File: src/rtl/hsk_pkg.sv
// Shared types and constants for the housekeeping UART transmitter.
package hsk_pkg;

  typedef enum logic [2:0] {
    IDLE,
    START,
    DATA,
    STOP,
    NULL
  } hsk_tx_state_t;

  localparam int HSK_BITS_PER_FRAME       = 10;
  localparam int HSK_DEFAULT_CLKS_PER_BIT = 400;

endpackage

File: src/rtl/hsk_byte_fifo.sv
// First-word fall-through byte FIFO with synchronous flush and occupancy count.
module hsk_byte_fifo #(
  parameter int DEPTH = 16,
  parameter int WIDTH = 8
) (
  input  logic                   i_clk,
  input  logic                   i_rst_n,
  input  logic                   i_push,
  input  logic [WIDTH-1:0]       i_data,
  input  logic                   i_pop,
  input  logic                   i_flush,
  output logic [WIDTH-1:0]       o_data,
  output logic                   o_empty,
  output logic [$clog2(DEPTH):0] o_count
);

  localparam int AW = $clog2(DEPTH);
  localparam int CW = AW + 1;

  logic [WIDTH-1:0] r_mem [DEPTH];
  logic [AW-1:0]    r_wr_ptr;
  logic [AW-1:0]    r_rd_ptr;
  logic [CW-1:0]    r_count;
  logic             w_full;
  logic             w_do_push;
  logic             w_do_pop;

  assign w_full    = (r_count == CW'(DEPTH));
  assign o_empty   = (r_count == '0);
  assign w_do_pop  = i_pop & ~o_empty;
  // A pop in the same cycle frees the slot, so a full FIFO may still accept.
  assign w_do_push = i_push & (~w_full | w_do_pop);
  assign o_data    = r_mem[r_rd_ptr];
  assign o_count   = r_count;

  always_ff @(posedge i_clk) begin
    if (w_do_push && !i_flush) begin
      r_mem[r_wr_ptr] <= i_data;
    end
  end

  always_ff @(posedge i_clk or negedge i_rst_n) begin
    if (!i_rst_n) begin
      r_wr_ptr <= '0;
      r_rd_ptr <= '0;
      r_count  <= '0;
    end else if (i_flush) begin
      r_wr_ptr <= '0;
      r_rd_ptr <= '0;
      r_count  <= '0;
    end else begin
      if (w_do_push) r_wr_ptr <= r_wr_ptr + AW'(1);
      if (w_do_pop)  r_rd_ptr <= r_rd_ptr + AW'(1);
      case ({w_do_push, w_do_pop})
        2'b10:   r_count <= r_count + CW'(1);
        2'b01:   r_count <= r_count - CW'(1);
        default: r_count <= r_count;
      endcase
    end
  end

endmodule

File: src/rtl/hsk_uart_tx.sv
// 8N1 housekeeping UART transmitter with watchdog abort/null handling.
// Define HSK_UART_TX_STATS_EN to add the tx_bytes_o / drop_bytes_o counters.
module hsk_uart_tx
  import hsk_pkg::*;
#(
  parameter int CLKS_PER_BIT = HSK_DEFAULT_CLKS_PER_BIT,
  parameter int FIFO_DEPTH   = 16
) (
  input  logic                        wb_clk_i,
  input  logic                        wb_rst_n_i,
  input  logic [7:0]                  s_tdata_i,
  input  logic                        s_tvalid_i,
  output logic                        s_tready_o,
  input  logic                        watchdog_trigger_i,
  input  logic                        watchdog_null_i,
  output logic                        hsk_tx_o,
  output logic                        hsk_tx_active_o,
  output logic [$clog2(FIFO_DEPTH):0] fifo_count_o
`ifdef HSK_UART_TX_STATS_EN
  ,
  output logic [15:0]                 tx_bytes_o,
  output logic [15:0]                 drop_bytes_o
`endif
);

  localparam int            CW           = $clog2(FIFO_DEPTH) + 1;
  localparam int            TW           = $clog2(CLKS_PER_BIT + 1);
  localparam logic [TW-1:0] TIMER_RELOAD = TW'(CLKS_PER_BIT - 1);

  hsk_tx_state_t r_state, w_state_next;
  logic [TW-1:0] r_timer, w_timer_next;
  logic [2:0]    r_bit_cnt, w_bit_cnt_next;
  logic [7:0]    r_shift, w_shift_next;
  logic          r_tx, w_tx_next;
  logic          r_active, w_active_next;
  logic          r_ready;
  logic          r_null_d;

  logic          w_null_rise;
  logic          w_flush;
  logic          w_handshake;
  logic          w_push;
  logic          w_discard;
  logic          w_pop;
  logic [7:0]    w_fifo_data;
  logic          w_fifo_empty;
  logic [CW-1:0] w_fifo_count;
  logic [CW-1:0] w_count_next;

  assign w_null_rise = watchdog_null_i & ~r_null_d;
  assign w_flush     = w_null_rise | watchdog_trigger_i;
  assign w_handshake = s_tvalid_i & r_ready;
  assign w_push      = w_handshake & ~w_flush;
  assign w_discard   = w_handshake & w_flush;

  hsk_byte_fifo #(
    .DEPTH (FIFO_DEPTH),
    .WIDTH (8)
  ) u_fifo (
    .i_clk   (wb_clk_i),
    .i_rst_n (wb_rst_n_i),
    .i_push  (w_push),
    .i_data  (s_tdata_i),
    .i_pop   (w_pop),
    .i_flush (w_flush),
    .o_data  (w_fifo_data),
    .o_empty (w_fifo_empty),
    .o_count (w_fifo_count)
  );

  // Ready is registered, so it must be derived from next cycle's occupancy.
  always_comb begin
    w_count_next = w_fifo_count;
    if (w_flush) begin
      w_count_next = '0;
    end else if (w_push && !w_pop) begin
      w_count_next = w_fifo_count + CW'(1);
    end else if (!w_push && w_pop) begin
      w_count_next = w_fifo_count - CW'(1);
    end
  end

  always_ff @(posedge wb_clk_i or negedge wb_rst_n_i) begin
    if (!wb_rst_n_i) begin
      r_state   <= IDLE;
      r_timer   <= '0;
      r_bit_cnt <= '0;
      r_shift   <= '0;
      r_tx      <= 1'b1;
      r_active  <= 1'b0;
      r_ready   <= 1'b0;
      r_null_d  <= 1'b0;
    end else begin
      r_state   <= w_state_next;
      r_timer   <= w_timer_next;
      r_bit_cnt <= w_bit_cnt_next;
      r_shift   <= w_shift_next;
      r_tx      <= w_tx_next;
      r_active  <= w_active_next;
      r_ready   <= watchdog_trigger_i | (w_count_next != CW'(FIFO_DEPTH));
      r_null_d  <= watchdog_null_i;
    end
  end

  // Line level is computed one state ahead so hsk_tx_o is a plain flop output.
  always_comb begin
    w_state_next   = r_state;
    w_timer_next   = r_timer;
    w_bit_cnt_next = r_bit_cnt;
    w_shift_next   = r_shift;
    w_tx_next      = r_tx;
    w_active_next  = r_active;
    w_pop          = 1'b0;
    if (w_null_rise) begin
      w_state_next  = NULL;
      w_tx_next     = 1'b0;
      w_active_next = 1'b0;
    end else begin
      unique case (r_state)
        IDLE: begin
          if (!w_fifo_empty && !watchdog_trigger_i) begin
            w_pop         = 1'b1;
            w_shift_next  = w_fifo_data;
            w_timer_next  = TIMER_RELOAD;
            w_state_next  = START;
            w_tx_next     = 1'b0;
            w_active_next = 1'b1;
          end
        end
        START: begin
          if (r_timer == '0) begin
            w_state_next   = DATA;
            w_timer_next   = TIMER_RELOAD;
            w_bit_cnt_next = '0;
            w_tx_next      = r_shift[0];
          end else begin
            w_timer_next = r_timer - TW'(1);
          end
        end
        DATA: begin
          if (r_timer == '0) begin
            w_timer_next = TIMER_RELOAD;
            if (r_bit_cnt == 3'd7) begin
              w_state_next = STOP;
              w_tx_next    = 1'b1;
            end else begin
              w_bit_cnt_next = r_bit_cnt + 3'd1;
              w_shift_next   = {1'b0, r_shift[7:1]};
              w_tx_next      = r_shift[1];
            end
          end else begin
            w_timer_next = r_timer - TW'(1);
          end
        end
        STOP: begin
          if (r_timer == '0) begin
            if (!w_fifo_empty && !watchdog_trigger_i) begin
              w_pop        = 1'b1;
              w_shift_next = w_fifo_data;
              w_timer_next = TIMER_RELOAD;
              w_state_next = START;
              w_tx_next    = 1'b0;
            end else begin
              w_state_next  = IDLE;
              w_active_next = 1'b0;
            end
          end else begin
            w_timer_next = r_timer - TW'(1);
          end
        end
        NULL: begin
          if (!watchdog_null_i) begin
            w_state_next = IDLE;
            w_tx_next    = 1'b1;
          end
        end
        default: begin
          w_state_next  = IDLE;
          w_tx_next     = 1'b1;
          w_active_next = 1'b0;
        end
      endcase
    end
  end

  assign s_tready_o      = r_ready;
  assign hsk_tx_o        = r_tx;
  assign hsk_tx_active_o = r_active;
  assign fifo_count_o    = w_fifo_count;

`ifdef HSK_UART_TX_STATS_EN
  logic [15:0] r_tx_bytes;
  logic [15:0] r_drop_bytes;

  // A flush drops the whole current occupancy in a single cycle.
  always_ff @(posedge wb_clk_i or negedge wb_rst_n_i) begin
    if (!wb_rst_n_i) begin
      r_tx_bytes   <= '0;
      r_drop_bytes <= '0;
    end else begin
      if (r_state == STOP && r_timer == '0 && !w_null_rise) begin
        r_tx_bytes <= r_tx_bytes + 16'd1;
      end
      r_drop_bytes <= r_drop_bytes
                    + (w_flush ? 16'(w_fifo_count) : 16'd0)
                    + 16'(w_discard);
    end
  end

  assign tx_bytes_o   = r_tx_bytes;
  assign drop_bytes_o = r_drop_bytes;
`endif

endmodule

File: config.mk
export PLATFORM = ihp-sg13g2
export DESIGN_NAME = hsk_uart_tx
export DESIGN_NICKNAME = d
export VERILOG_FILES = /design/src/rtl/hsk_pkg.sv /design/src/rtl/hsk_byte_fifo.sv /design/src/rtl/hsk_uart_tx.sv
export SDC_FILE = /design/constraint.sdc
export NUM_CORES = 1
export LEC_CHECK = 0
export ABC_AREA = 1
export BUFFER_PORTS_ARGS = -buffer_cell sg13g2_buf_2
export CORE_ASPECT_RATIO = 1.25
export CORE_MARGIN = 20
export CORE_UTILIZATION = 54
export CTS_BUF_LIST = sg13g2_buf_8
export CTS_CLUSTER_DIAMETER = 80
export DETAILED_ROUTE_END_ITERATION = 16
export PLACE_DENSITY = 0.83
export SETUP_SLACK_MARGIN = 0.5
export SYNTH_ARGS = -nofsm -noshare
export SYNTH_HDL_FRONTEND = slang
export SYNTH_HIERARCHICAL = 1
export SYNTH_SLANG_ARGS = --single-unit
File: constraint.sdc
create_clock -name wb_clk_i -period 2.65 [get_ports wb_clk_i]
set_input_delay 0.53 -clock wb_clk_i [delete_from_list [all_inputs] [get_ports wb_clk_i]]
set_output_delay 0.53 -clock wb_clk_i [all_outputs]
set_load 0.1 [all_outputs]
==> out/metrics.yaml, run 1 <==
status: "complete, but fails checks"
violations: "max-fanout violations"
clock.fmax_mhz: 487
regArea_um2: 8230
grt_max_degree: 17
die_x_um: 190
required_ns: 2.82
yosysUniqueCellTypes: 31
crit_path_cell_trace: "nor2_2 -> nand4_1 -> nor3_2 -> nand3_1 -> nand2_2 -> nand2_2 -> inv_2 -> nor2_2 -> nand3_1 -> nand2_2 -> nor2_2 -> inv_4 -> nor3_2 -> buf_8 -> nand2_2 -> buf_1 -> o21ai_1"
netlist_top_cells_area: "dfrbpq_1 (54%), o21ai_1 (12%), nand2_1 (8.4%)"
ir_drop_v: 0.00463
wirelength_um: 29200
hold_path.class: "flop to flop"
rr_worst_depth: 17
cts_hold_buf: 0
slowest_delay_ns: 0.20
vias: 7506
synth_commonest_cells: "o21ai_1 (194), nand2_1 (176), dfrbpq_1 (168), nor2_1 (108), inv_1 (94)"
synth.most_common_cell: "o21ai_1"
overflow: 0
seq_area_frac_synth_pct: 53.9
start_util_pct: 54.9
hold_depth: 2
cpMostUsedCell: "nand2_2"
cts_buffers: 49
worstPathArrival_ns: 2.23
cap_viol_max_count: 0
power.leakage_uw: 0.723
top_usage_layer: "Metal2"
well_tap_count: 0
startpoint_type: "flop"
drt-pass1-iter-count: 6
drt-initial-drc-count: 622
critPathKind: "flop to flop"
dpl_cell_area_um2: 16400
synth_top_cell_by_area: "dfrbpq_1"
final_nets: 1259
drv_fanout: 1
synth.avg_cell_area_um2: 15.4
dp_hpwl_um: 21600
row_count: 49
clk_root_buffer_cell: "buf_8"
n_antenna_cell: 0
io_buffers: 20
clock-sinks: 168
fin_setup_tns_ns: 0
grt.total_usage_pct: 9.07
metal3_usage_pct: 12.5
yosysTopAreaCellShare_pct: 53.9
drt-wirelength-per-cell_um: 23.3
synthToLayoutAreaGrowth_pct: 17.0
grt_pass1_wl_um: 45700
cts_max_level: 5
ys_dominant_reg_cell: "dfrbpq_1"
drc: 0
worst_slew_pin_slew_ns: 0.356
clock_skew_ns: 0.00879
multiInputGateArea_um2: 5910
gr-usage-metal4_pct: 0.508
final_antenna_net_count: 0
final_cell_area_um2: 17900
clk_latency_ns: 0.31
relSlewSlack_pct: 85.8
hold_viol: 0
synthCells: 994
clk_path_buf_depth: 3
rsz0062_at_grt: "false"
antenna_found_initial: 0
syn-cell-area_um2: 15300
power.density_nw_per_um2: 372
grt_pass1_vias: 7092
core_region_area_um2: 27800
io_pins: 21
drive_gt1_share_pct: 11.9
worst_setup_path_end_kind: "flop"
clk_pin_slew_ns: 0.03
fp.dieH_um: 228
fin_crit_sh_pct: 77.5
slew_violations: 0
n_fill_cell: 1372
yosys_register_bits: 168
via_per_inst: 6.00
cpMaxStageDelayCell: "dfrbpq_1"
ys_warn_count: 4
finalWeightedCongestion: 0.487
fin_crit_ns: 2.05
cts_tree: "done"
setup_viol: 0
die-area_um2: 43400
path_max_fanout: 8
use_metal2_pct: 24.8
[area by class of cell]
cell class,count,area share [%]
Clock buffer,49,6.46
Timing Repair Buffer,120,5.74
Sequential cell,168,46.0
Tie cell,128,5.20
Clock inverter,8,0.244
Inverter,100,3.23
Multi-Input combinational cell,679,33.1
[power breakdown]
part,internal (uW),switching (uW)
registers,3720,88.6
clock network,1360,756
logic,233,482
total,5320,1330
[sequential cells by signal (all words and copies together) (netlist names)]
register         flops
u_fifo/r_rd_ptr      4
r_state              3
r_null_d             1
r_timer              9
hsk_tx_o             1
s_tready_o           1
r_shift              8
u_fifo/r_mem       128
u_fifo/r_wr_ptr      4
u_fifo/o_count       5
hsk_tx_active_o      1
r_bit_cnt            3
[through the flow]
step	util, %	setup slack, ns	cells	power, uW	hold WS (ns)
after floorplan	-	0.594	1121	4330	0.265
after global placement	59.0	0.385	1175	4490	0.277
after detailed placement	59.0	0.339	1175	4520	0.279
after CTS	63.7	0.501	1240	6630	0.288
after global routing	64.2	0.433	1252	6870	0.299
final	64.2	0.597	1252	6640	0.287
[worst max-delay path, delay by kind of cell, from the launching register on]
| family | cells | cell delay, ns |
|---|---|---|
| flip-flops | 1 | 0.20 |
| AO/OA/AOI/OAI | 1 | 0.12 |
| AND/OR/NAND/NOR | 12 | 1.19 |
| buffers and inverters | 4 | 0.40 |
[cell families after synthesis]
kind of cell	Yosys count	share of synthesized area, %
AND/OR/NAND/NOR	424	23.0
AO/OA/AOI/OAI	252	15.4
flip-flops	168	53.9
buffers and inverters	146	7.47
XOR/XNOR	3	0.285
other	1	0.0475
[path summary, 6_finish.rpt]
| kind | start | end | slack (ns) |
|---|---|---|---|
| max | r_timer[1] | u_fifo/r_mem[5][5] | 0.60 |
| min | u_fifo/r_mem[13][1] | u_fifo/r_mem[13][1] | 0.29 |
| max reg2reg | r_timer[1] | u_fifo/r_mem[5][5] | 0.60 |
| min reg2reg | u_fifo/r_mem[13][1] | u_fifo/r_mem[13][1] | 0.29 |
| max in group asynchronous | wb_rst_n_i | r_bit_cnt[0] | 1.46 |
| min in group asynchronous | wb_rst_n_i | u_fifo/o_count[2] | 0.45 |
[cell usage in the layout, fill, tap and decap left out]
master / instances
nand3_1: 24
nor2_1: 107
nor2b_1: 4
nand3b_1: 2
dfrbpq_2: 1
nand2_2: 37
a21oi_1: 37
nand2_1: 175
a221oi_1: 8
nand4_1: 2
inv_8: 1
nor3_1: 25
dfrbpq_1: 167
nand2b_1: 11
buf_2: 29
nor4_2: 1
buf_1: 83
buf_8: 54
and3_1: 2
nor4_1: 16
xnor2_1: 3
inv_4: 2
buf_4: 3
nor3_2: 4
o21ai_1: 194
a21oi_2: 1
and2_1: 3
nor2_2: 10
inv_2: 5
tiehi: 128
inv_1: 100
or3_2: 1
a22oi_1: 12
[repair_timing]
action | 4_1_cts | 5_1_grt
setup endpoints to repair | 107 | 130
pin swaps | 7 | 6
setup buffers | 8 | 12
resized for setup | 3 | 18
[routing by layer]
metal,share of wire (%),up-vias,wire length [um]
Metal1,-,3803,-
Metal2,53,3333,15400
Metal3,39,360,11200
Metal4,8.6,10,2500
Metal5,0.18,-,52
(Power assumes the default switching activity.)
==> inputs of run 2 (changes only) <==
--- a/config.mk
+++ b/config.mk
@@ -13,7 +13,7 @@
 export CTS_BUF_LIST = sg13g2_buf_8
 export CTS_CLUSTER_DIAMETER = 80
 export DETAILED_ROUTE_END_ITERATION = 16
-export PLACE_DENSITY = 0.83
+export PLACE_DENSITY = 0.86
 export SETUP_SLACK_MARGIN = 0.5
 export SYNTH_ARGS = -nofsm -noshare
 export SYNTH_HDL_FRONTEND = slang
==> constraint.sdc (replaced) <==
create_clock -name wb_clk_i -period 1.83 [get_ports wb_clk_i]
set_input_delay 0.366 -clock wb_clk_i [delete_from_list [all_inputs] [get_ports wb_clk_i]]
set_output_delay 0.366 -clock wb_clk_i [all_outputs]
set_load 0.1 [all_outputs]
==> out/metrics.yaml, run 2 (synthesis gave the netlist of run 1 again) <==
n_fill_cell: 1105
row_count: 49
clock_skew_ns: 0.00909
hold_path.class: "input pin to flop"
fin_crit_sh_pct: 112
cts_buffers: 49
path_max_fanout: 5
power.density_nw_per_um2: 504
p_sw_uw: 2150
fin_setup_tns_ns: -14.06
place_ws_ns: -0.105
seqPwrFrac_pct: 55.2
relSlewSlack_pct: 86.7
startpoint_type: "flop"
cts_tree: "done"
combPwrFrac_pct: 13.7
antenna_found_initial: 0
layout_common_cells: "o21ai_1 (194), dfrbpq_1 (157), nand2_1 (140)"
violations: "max-fanout violations, negative setup slack"
worstPathArrival_ns: 2.21
core_region_area_um2: 27800
io_buffers: 20
dp_hpwl_um: 22100
grt.total_usage_pct: 10.4
cts_hold_buf: 0
worst_slew_pin_slew_ns: 0.334
cap_viol_max_count: 0
worst_setup_path_end_kind: "flop"
required_ns: 1.99
start_util_pct: 54.9
dp_cells: 1215
setup_viol: 128
hold_viol: 0
final_cells: 1363
final_common_cell: "o21ai_1"
ir_drop_v: 0.00920
fp.dieH_um: 228
clk_latency_ns: 0.31
clock.fmax_mhz: 487
p_sw_share_pct: 21.5
drt-wirelength-per-cell_um: 27.5
via_per_inst: 6.44
grt_pass1_vias: 7750
largest_reg_flops: 128
n_antenna_cell: 0
clock-sinks: 168
drive_gt1_share_pct: 21.8
drc: 0
clk_root_buffer_cell: "buf_8"
well_tap_count: 0
setup_slack_ns: -0.222
synthToLayoutAreaGrowth_pct: 29.9
final_antenna_net_count: 0
clk_path_buf_depth: 3
overflow: 0
grt_max_degree: 17
slew_violations: 0
die_x_um: 190
total_power_uw: 10000
p_clk_share_pct: 31.1
grt_pass1_wl_um: 51900
fin_crit_ns: 2.05
rsz0062_at_grt: "true"
final_nets: 1368
clk_pin_slew_ns: 0.03
vias: 8782
drt-initial-drc-count: 943
top_register: "u_fifo/r_mem"
holdWs_ns: 0.170
power.leakage_uw: 0.671
drv_fanout: 1
drt-pass1-iter-count: 5
reg.largest.list: "u_fifo/r_mem x128, r_timer x9, r_shift x8"
io_pins: 21
cts_max_level: 5
intPower_uw: 7860
critPathKind: "flop to flop"
status: "complete, but fails checks"
finalWeightedCongestion: 0.477
die-area_um2: 43400
wirelength_um: 37400
## run 2: cell count changes in the layout (fill, tap and decap cells not counted), moves of 8 or more
cell      previous run  this run
buf_2               29        53
buf_8               54        89
dfrbpq_2             1        11
dfrbpq_1           167       157
buf_4                3        11
nand2_2             37        72
nand2_1            175       140
nor2_1             107        98
buf_1               83       121
nor2_2              10        19
## run 2: per-stage QoR
| stage | utilization [%] | instance area [um2] |
|---|---|---|
| after global placement | 60.7 | 16900 |
| after detailed placement | 60.7 | 16900 |
| after floorplan | - | 16300 |
| after CTS | 68.9 | 19200 |
| after global routing | 71.3 | 19800 |
| final | 71.3 | 19800 |
## run 2: layout make-up
cell class,count,area [um2],area share [%]
Sequential cell,168,8250,41.6
Multi-Input combinational cell,679,6210,31.3
Timing Repair Buffer,229,2640,13.3
Clock buffer,49,1160,5.82
Tie cell,128,929,4.68
Inverter,100,604,3.04
Clock inverter,10,54.4,0.274
## run 2: final timing paths
path                                     from            endpoint  slack, ns  cells past startpoint
setup / recovery                   r_timer[3]  u_fifo/r_mem[6][1]      -0.22                     19
hold / removal                watchdog_null_i            r_null_d       0.17                      1
setup reg to reg                   r_timer[3]  u_fifo/r_mem[6][1]      -0.22                     19
hold reg to reg            u_fifo/r_mem[3][3]  u_fifo/r_mem[3][3]       0.29                      2
max in group asynchronous          wb_rst_n_i        r_bit_cnt[2]       1.03                      3
min in group asynchronous          wb_rst_n_i          r_timer[0]       0.30                      1
## run 2: layer usage
layer | track usage [%] | wire length (um) | up-vias
Metal1 | - | - | 4030
Metal2 | 28.9 | 18600 | 3976
Metal3 | 13.5 | 13000 | 758
Metal4 | 1.08 | 5760 | 18
Metal5 | 0 | 96 | -
## run 2: critical path, cell delays in order, from the launching register on
cell      delay [ns]
dfrbpq_1        0.18
inv_2           0.06
nand4_1         0.16
nor3_2          0.14
nand3_1         0.17
nand2_2         0.07
nand2_2         0.07
inv_2           0.05
nor2_2          0.03
nand3_1         0.04
nand2_2         0.06
nor2_2          0.12
inv_4           0.06
buf_8           0.08
nor3_2          0.13
buf_8           0.12
nand2_2         0.07
buf_2           0.11
buf_8           0.08
o21ai_1         0.10
## run 2: power groups by stage
stage | clock network (uW) | logic, uW | registers, uW
after floorplan | 0 | 715 | 5570
after global placement | 0 | 1020 | 5540
after detailed placement | 0 | 1050 | 5550
after CTS | 3080 | 1190 | 5500
after global routing | 3280 | 1480 | 5540
final | 3120 | 1370 | 5520
## run 2: repair_timing
item	in CTS	in global routing
setup buffers	57	32
gates resized for setup	105	75
cloned	0	0
setup endpoints to repair	161	166
pin swaps	22	24
==> inputs of run 3 (changes only) <==
--- a/config.mk
+++ b/config.mk
@@ -7,15 +7,16 @@
 export LEC_CHECK = 0
 export ABC_AREA = 1
 export BUFFER_PORTS_ARGS = -buffer_cell sg13g2_buf_2
+export CELL_PAD_IN_SITES_DETAIL_PLACEMENT = 2
+export CELL_PAD_IN_SITES_GLOBAL_PLACEMENT = 2
 export CORE_ASPECT_RATIO = 1.25
 export CORE_MARGIN = 20
-export CORE_UTILIZATION = 54
+export CORE_UTILIZATION = 38
 export CTS_BUF_LIST = sg13g2_buf_8
 export CTS_CLUSTER_DIAMETER = 80
 export DETAILED_ROUTE_END_ITERATION = 16
-export PLACE_DENSITY = 0.86
+export PLACE_DENSITY = 0.9
 export SETUP_SLACK_MARGIN = 0.5
 export SYNTH_ARGS = -nofsm -noshare
 export SYNTH_HDL_FRONTEND = slang
-export SYNTH_HIERARCHICAL = 1
 export SYNTH_SLANG_ARGS = --single-unit
==> out/metrics.yaml, run 3 <==
status: "complete, but fails checks"
violations: "max-fanout violations, negative setup slack"
final_antenna_net_count: 0
worstPathArrival_ns: 2.27
finalWeightedCongestion: 0.464
cpMaxStageDelayCell: "nand4_1"
start_util_pct: 39.0
row_count: 59
rsz0062_at_grt: "true"
dp_hpwl_um: 30400
n_fill_cell: 2514
final_nets: 1478
combPwrFrac_pct: 22.9
crit_path_cell_trace: "nor2_2 -> nand4_1 -> nor4_2 -> nand4_1 -> nand2_2 -> nand2_2 -> a21oi_2 -> buf_2 -> buf_8 -> nand4_1 -> buf_8 -> nand2_2 -> nand2_1"
power.leakage_uw: 1.31
reg.largest.list: "u_fifo.r_mem x128, r_timer x9, r_shift x8"
clk_pin_slew_ns: 0.04
synthCells: 1092
worst-path-buf-inv: 3
relSlewSlack_pct: 80.3
synth.avg_cell_area_um2: 14.5
grt_max_degree: 17
worst_slew_pin_slew_ns: 0.494
top_register: "u_fifo.r_mem"
intPower_uw: 8510
cap_viol_max_count: 0
dpl_cell_area_um2: 17500
clk_latency_ns: 0.32
clock.fmax_mhz: 481
slowest_delay_ns: 0.24
metal4_length_um: 10700
required_ns: 2.02
grt_pass1_vias: 10090
power.density_nw_per_um2: 549
startpoint_type: "flop"
ys_dominant_reg_cell: "dfrbpq_1"
finish.utilization_pct: 53.4
n_antenna_cell: 0
clk_root_buffer_cell: "buf_8"
largest_reg_flops: 128
overflow: 0
synthToLayoutAreaGrowth_pct: 36.9
cts_buffers: 49
clock-sinks: 168
antenna_found_initial: 1
synth_xor_area_share_pct: 0.458
yosys_register_bits: 168
metal3_length_um: 23100
drive_gt1_share_pct: 27.2
syn-cell-area_um2: 15900
p_clk_share_pct: 28.7
synth_top_cell_by_area: "dfrbpq_1"
drt-pass1-iter-count: 5
final_cell_area_um2: 21700
drt-initial-drc-count: 1133
p_sw_share_pct: 28.6
synth_commonest_cells: "nand2_1 (239), dfrbpq_1 (168), o21ai_1 (138), nand3_1 (115), inv_1 (98)"
vias: 10714
fin_crit_ns: 2.08
cts_tree: "done"
drc: 0
grt_pass1_wl_um: 87600
p_sw_uw: 3400
layout_common_cells: "dfrbpq_1 (157), o21ai_1 (138), tiehi (128)"
clk_path_buf_depth: 3
synth-compound-area-share_pct: 13.4
setup_slack_ns: -0.248
top_layer: "Metal5"
synth_mux_area_share_pct: 0.458
setup_viol: 148
hold_viol: 0
wirelength_um: 70900
grt.total_usage_pct: 13.4
drv_fanout: 1
yosysTopAreaCellShare_pct: 51.9
well_tap_count: 0
cts_hold_buf: 0
die_x_um: 223
core_region_area_um2: 40700
fp.dieH_um: 268
total_power_uw: 11900
critPathTopFamily: "simple AND/OR/NAND/NOR gates"
yosysUniqueCellTypes: 30
critPathKind: "flop to flop"
path_max_fanout: 8
hold_path.class: "input pin to flop"
place_ws_ns: 0.0343
yosys.area_share.simple_pct: 26.3
io_buffers: 20
final_common_cell: "dfrbpq_1"
io_pins: 21
fin_crit_sh_pct: 114
ir_drop_v: 0.0155
netlist_top_cells_area: "dfrbpq_1 (52%), nand2_1 (11%), o21ai_1 (7.9%)"
drt-wirelength-per-cell_um: 48.1
seqPwrFrac_pct: 48.4
via_per_inst: 7.28
fin_setup_tns_ns: -19.19
clock_skew_ns: 0.0161
synth_comb_area_leader: "simple AND/OR/NAND/NOR gates"
cts_max_level: 5
ys_warn_count: 1
die-area_um2: 59800
slew_violations: 0
wl_metal2_um: 37000
worst_setup_path_end_kind: "flop"
seq_area_frac_synth_pct: 51.9
synth.most_common_cell: "nand2_1"
==> run 3: area by class of cell <==
class	count	area (um2)	share of cell area, %
Sequential cell	168	8250	38.0
Tie cell	128	929	4.28
Inverter	99	573	2.64
Multi-Input combinational cell	742	7060	32.5
Clock inverter	9	49.0	0.226
Clock buffer	49	1160	5.32
Timing Repair Buffer	277	3700	17.0
==> run 3: final timing paths <==
path / from / endpoint / slack, ns / cells after the start
min in group asynchronous: wb_rst_n_i / r_state[2] / 0.33 / 1
max reg2reg: r_timer[0] / u_fifo.r_mem[8][0] / -0.25 / 13
min reg2reg: u_fifo.r_mem[3][3] / u_fifo.r_mem[3][3] / 0.29 / 2
max: r_timer[0] / u_fifo.r_mem[8][0] / -0.25 / 13
max in group asynchronous: wb_rst_n_i / r_timer[4] / 0.97 / 3
min: watchdog_null_i / r_null_d / 0.15 / 1
==> run 3: power groups by stage <==
| stage | Clock [uW] | Combinational, uW | Sequential, uW |
|---|---|---|---|
| global route | 3540 | 2880 | 5800 |
| detailed placement | 0 | 1600 | 5750 |
| global placement | 0 | 1520 | 5730 |
| floorplan | 0 | 1030 | 5840 |
| finish | 3420 | 2730 | 5770 |
| CTS | 3200 | 1970 | 5720 |
==> run 3: timing repair <==
action                                  4_1_cts  5_1_grt
endpoints found under the hold margin         0        0
setup buffers                                82       44
endpoints found under the setup margin      166      166
resized for setup                           158      204
pin swaps                                    30       40
==> run 3: cell families (layout without fill, tap and decap cells) <==
kind of cell | Yosys count | after routing
buffers and inverters | 181 | 434
other | 1 | 128
xor gates and xnor gates | 5 | 5
AOI/OAI and AO/OA | 227 | 227
and+or+nand+nor | 506 | 506
DFF | 168 | 168
muxes | 4 | 4
==> run 3: layer usage <==
metal   GRT usage, %  vias to the layer above
Metal5             0                        -
Metal1             -                     4349
Metal2          37.3                     5473
Metal3          15.9                      875
Metal4          2.79                       17
==> run 3: metrics by stage <==
stage,cells,hold WS (ns)
2_1_floorplan,1219,0.265
3_3_place_gp,1288,0.274
3_5_place_dp,1288,0.279
4_1_cts,1428,0.130
5_1_grt,1472,0.111
6_report,1472,0.147
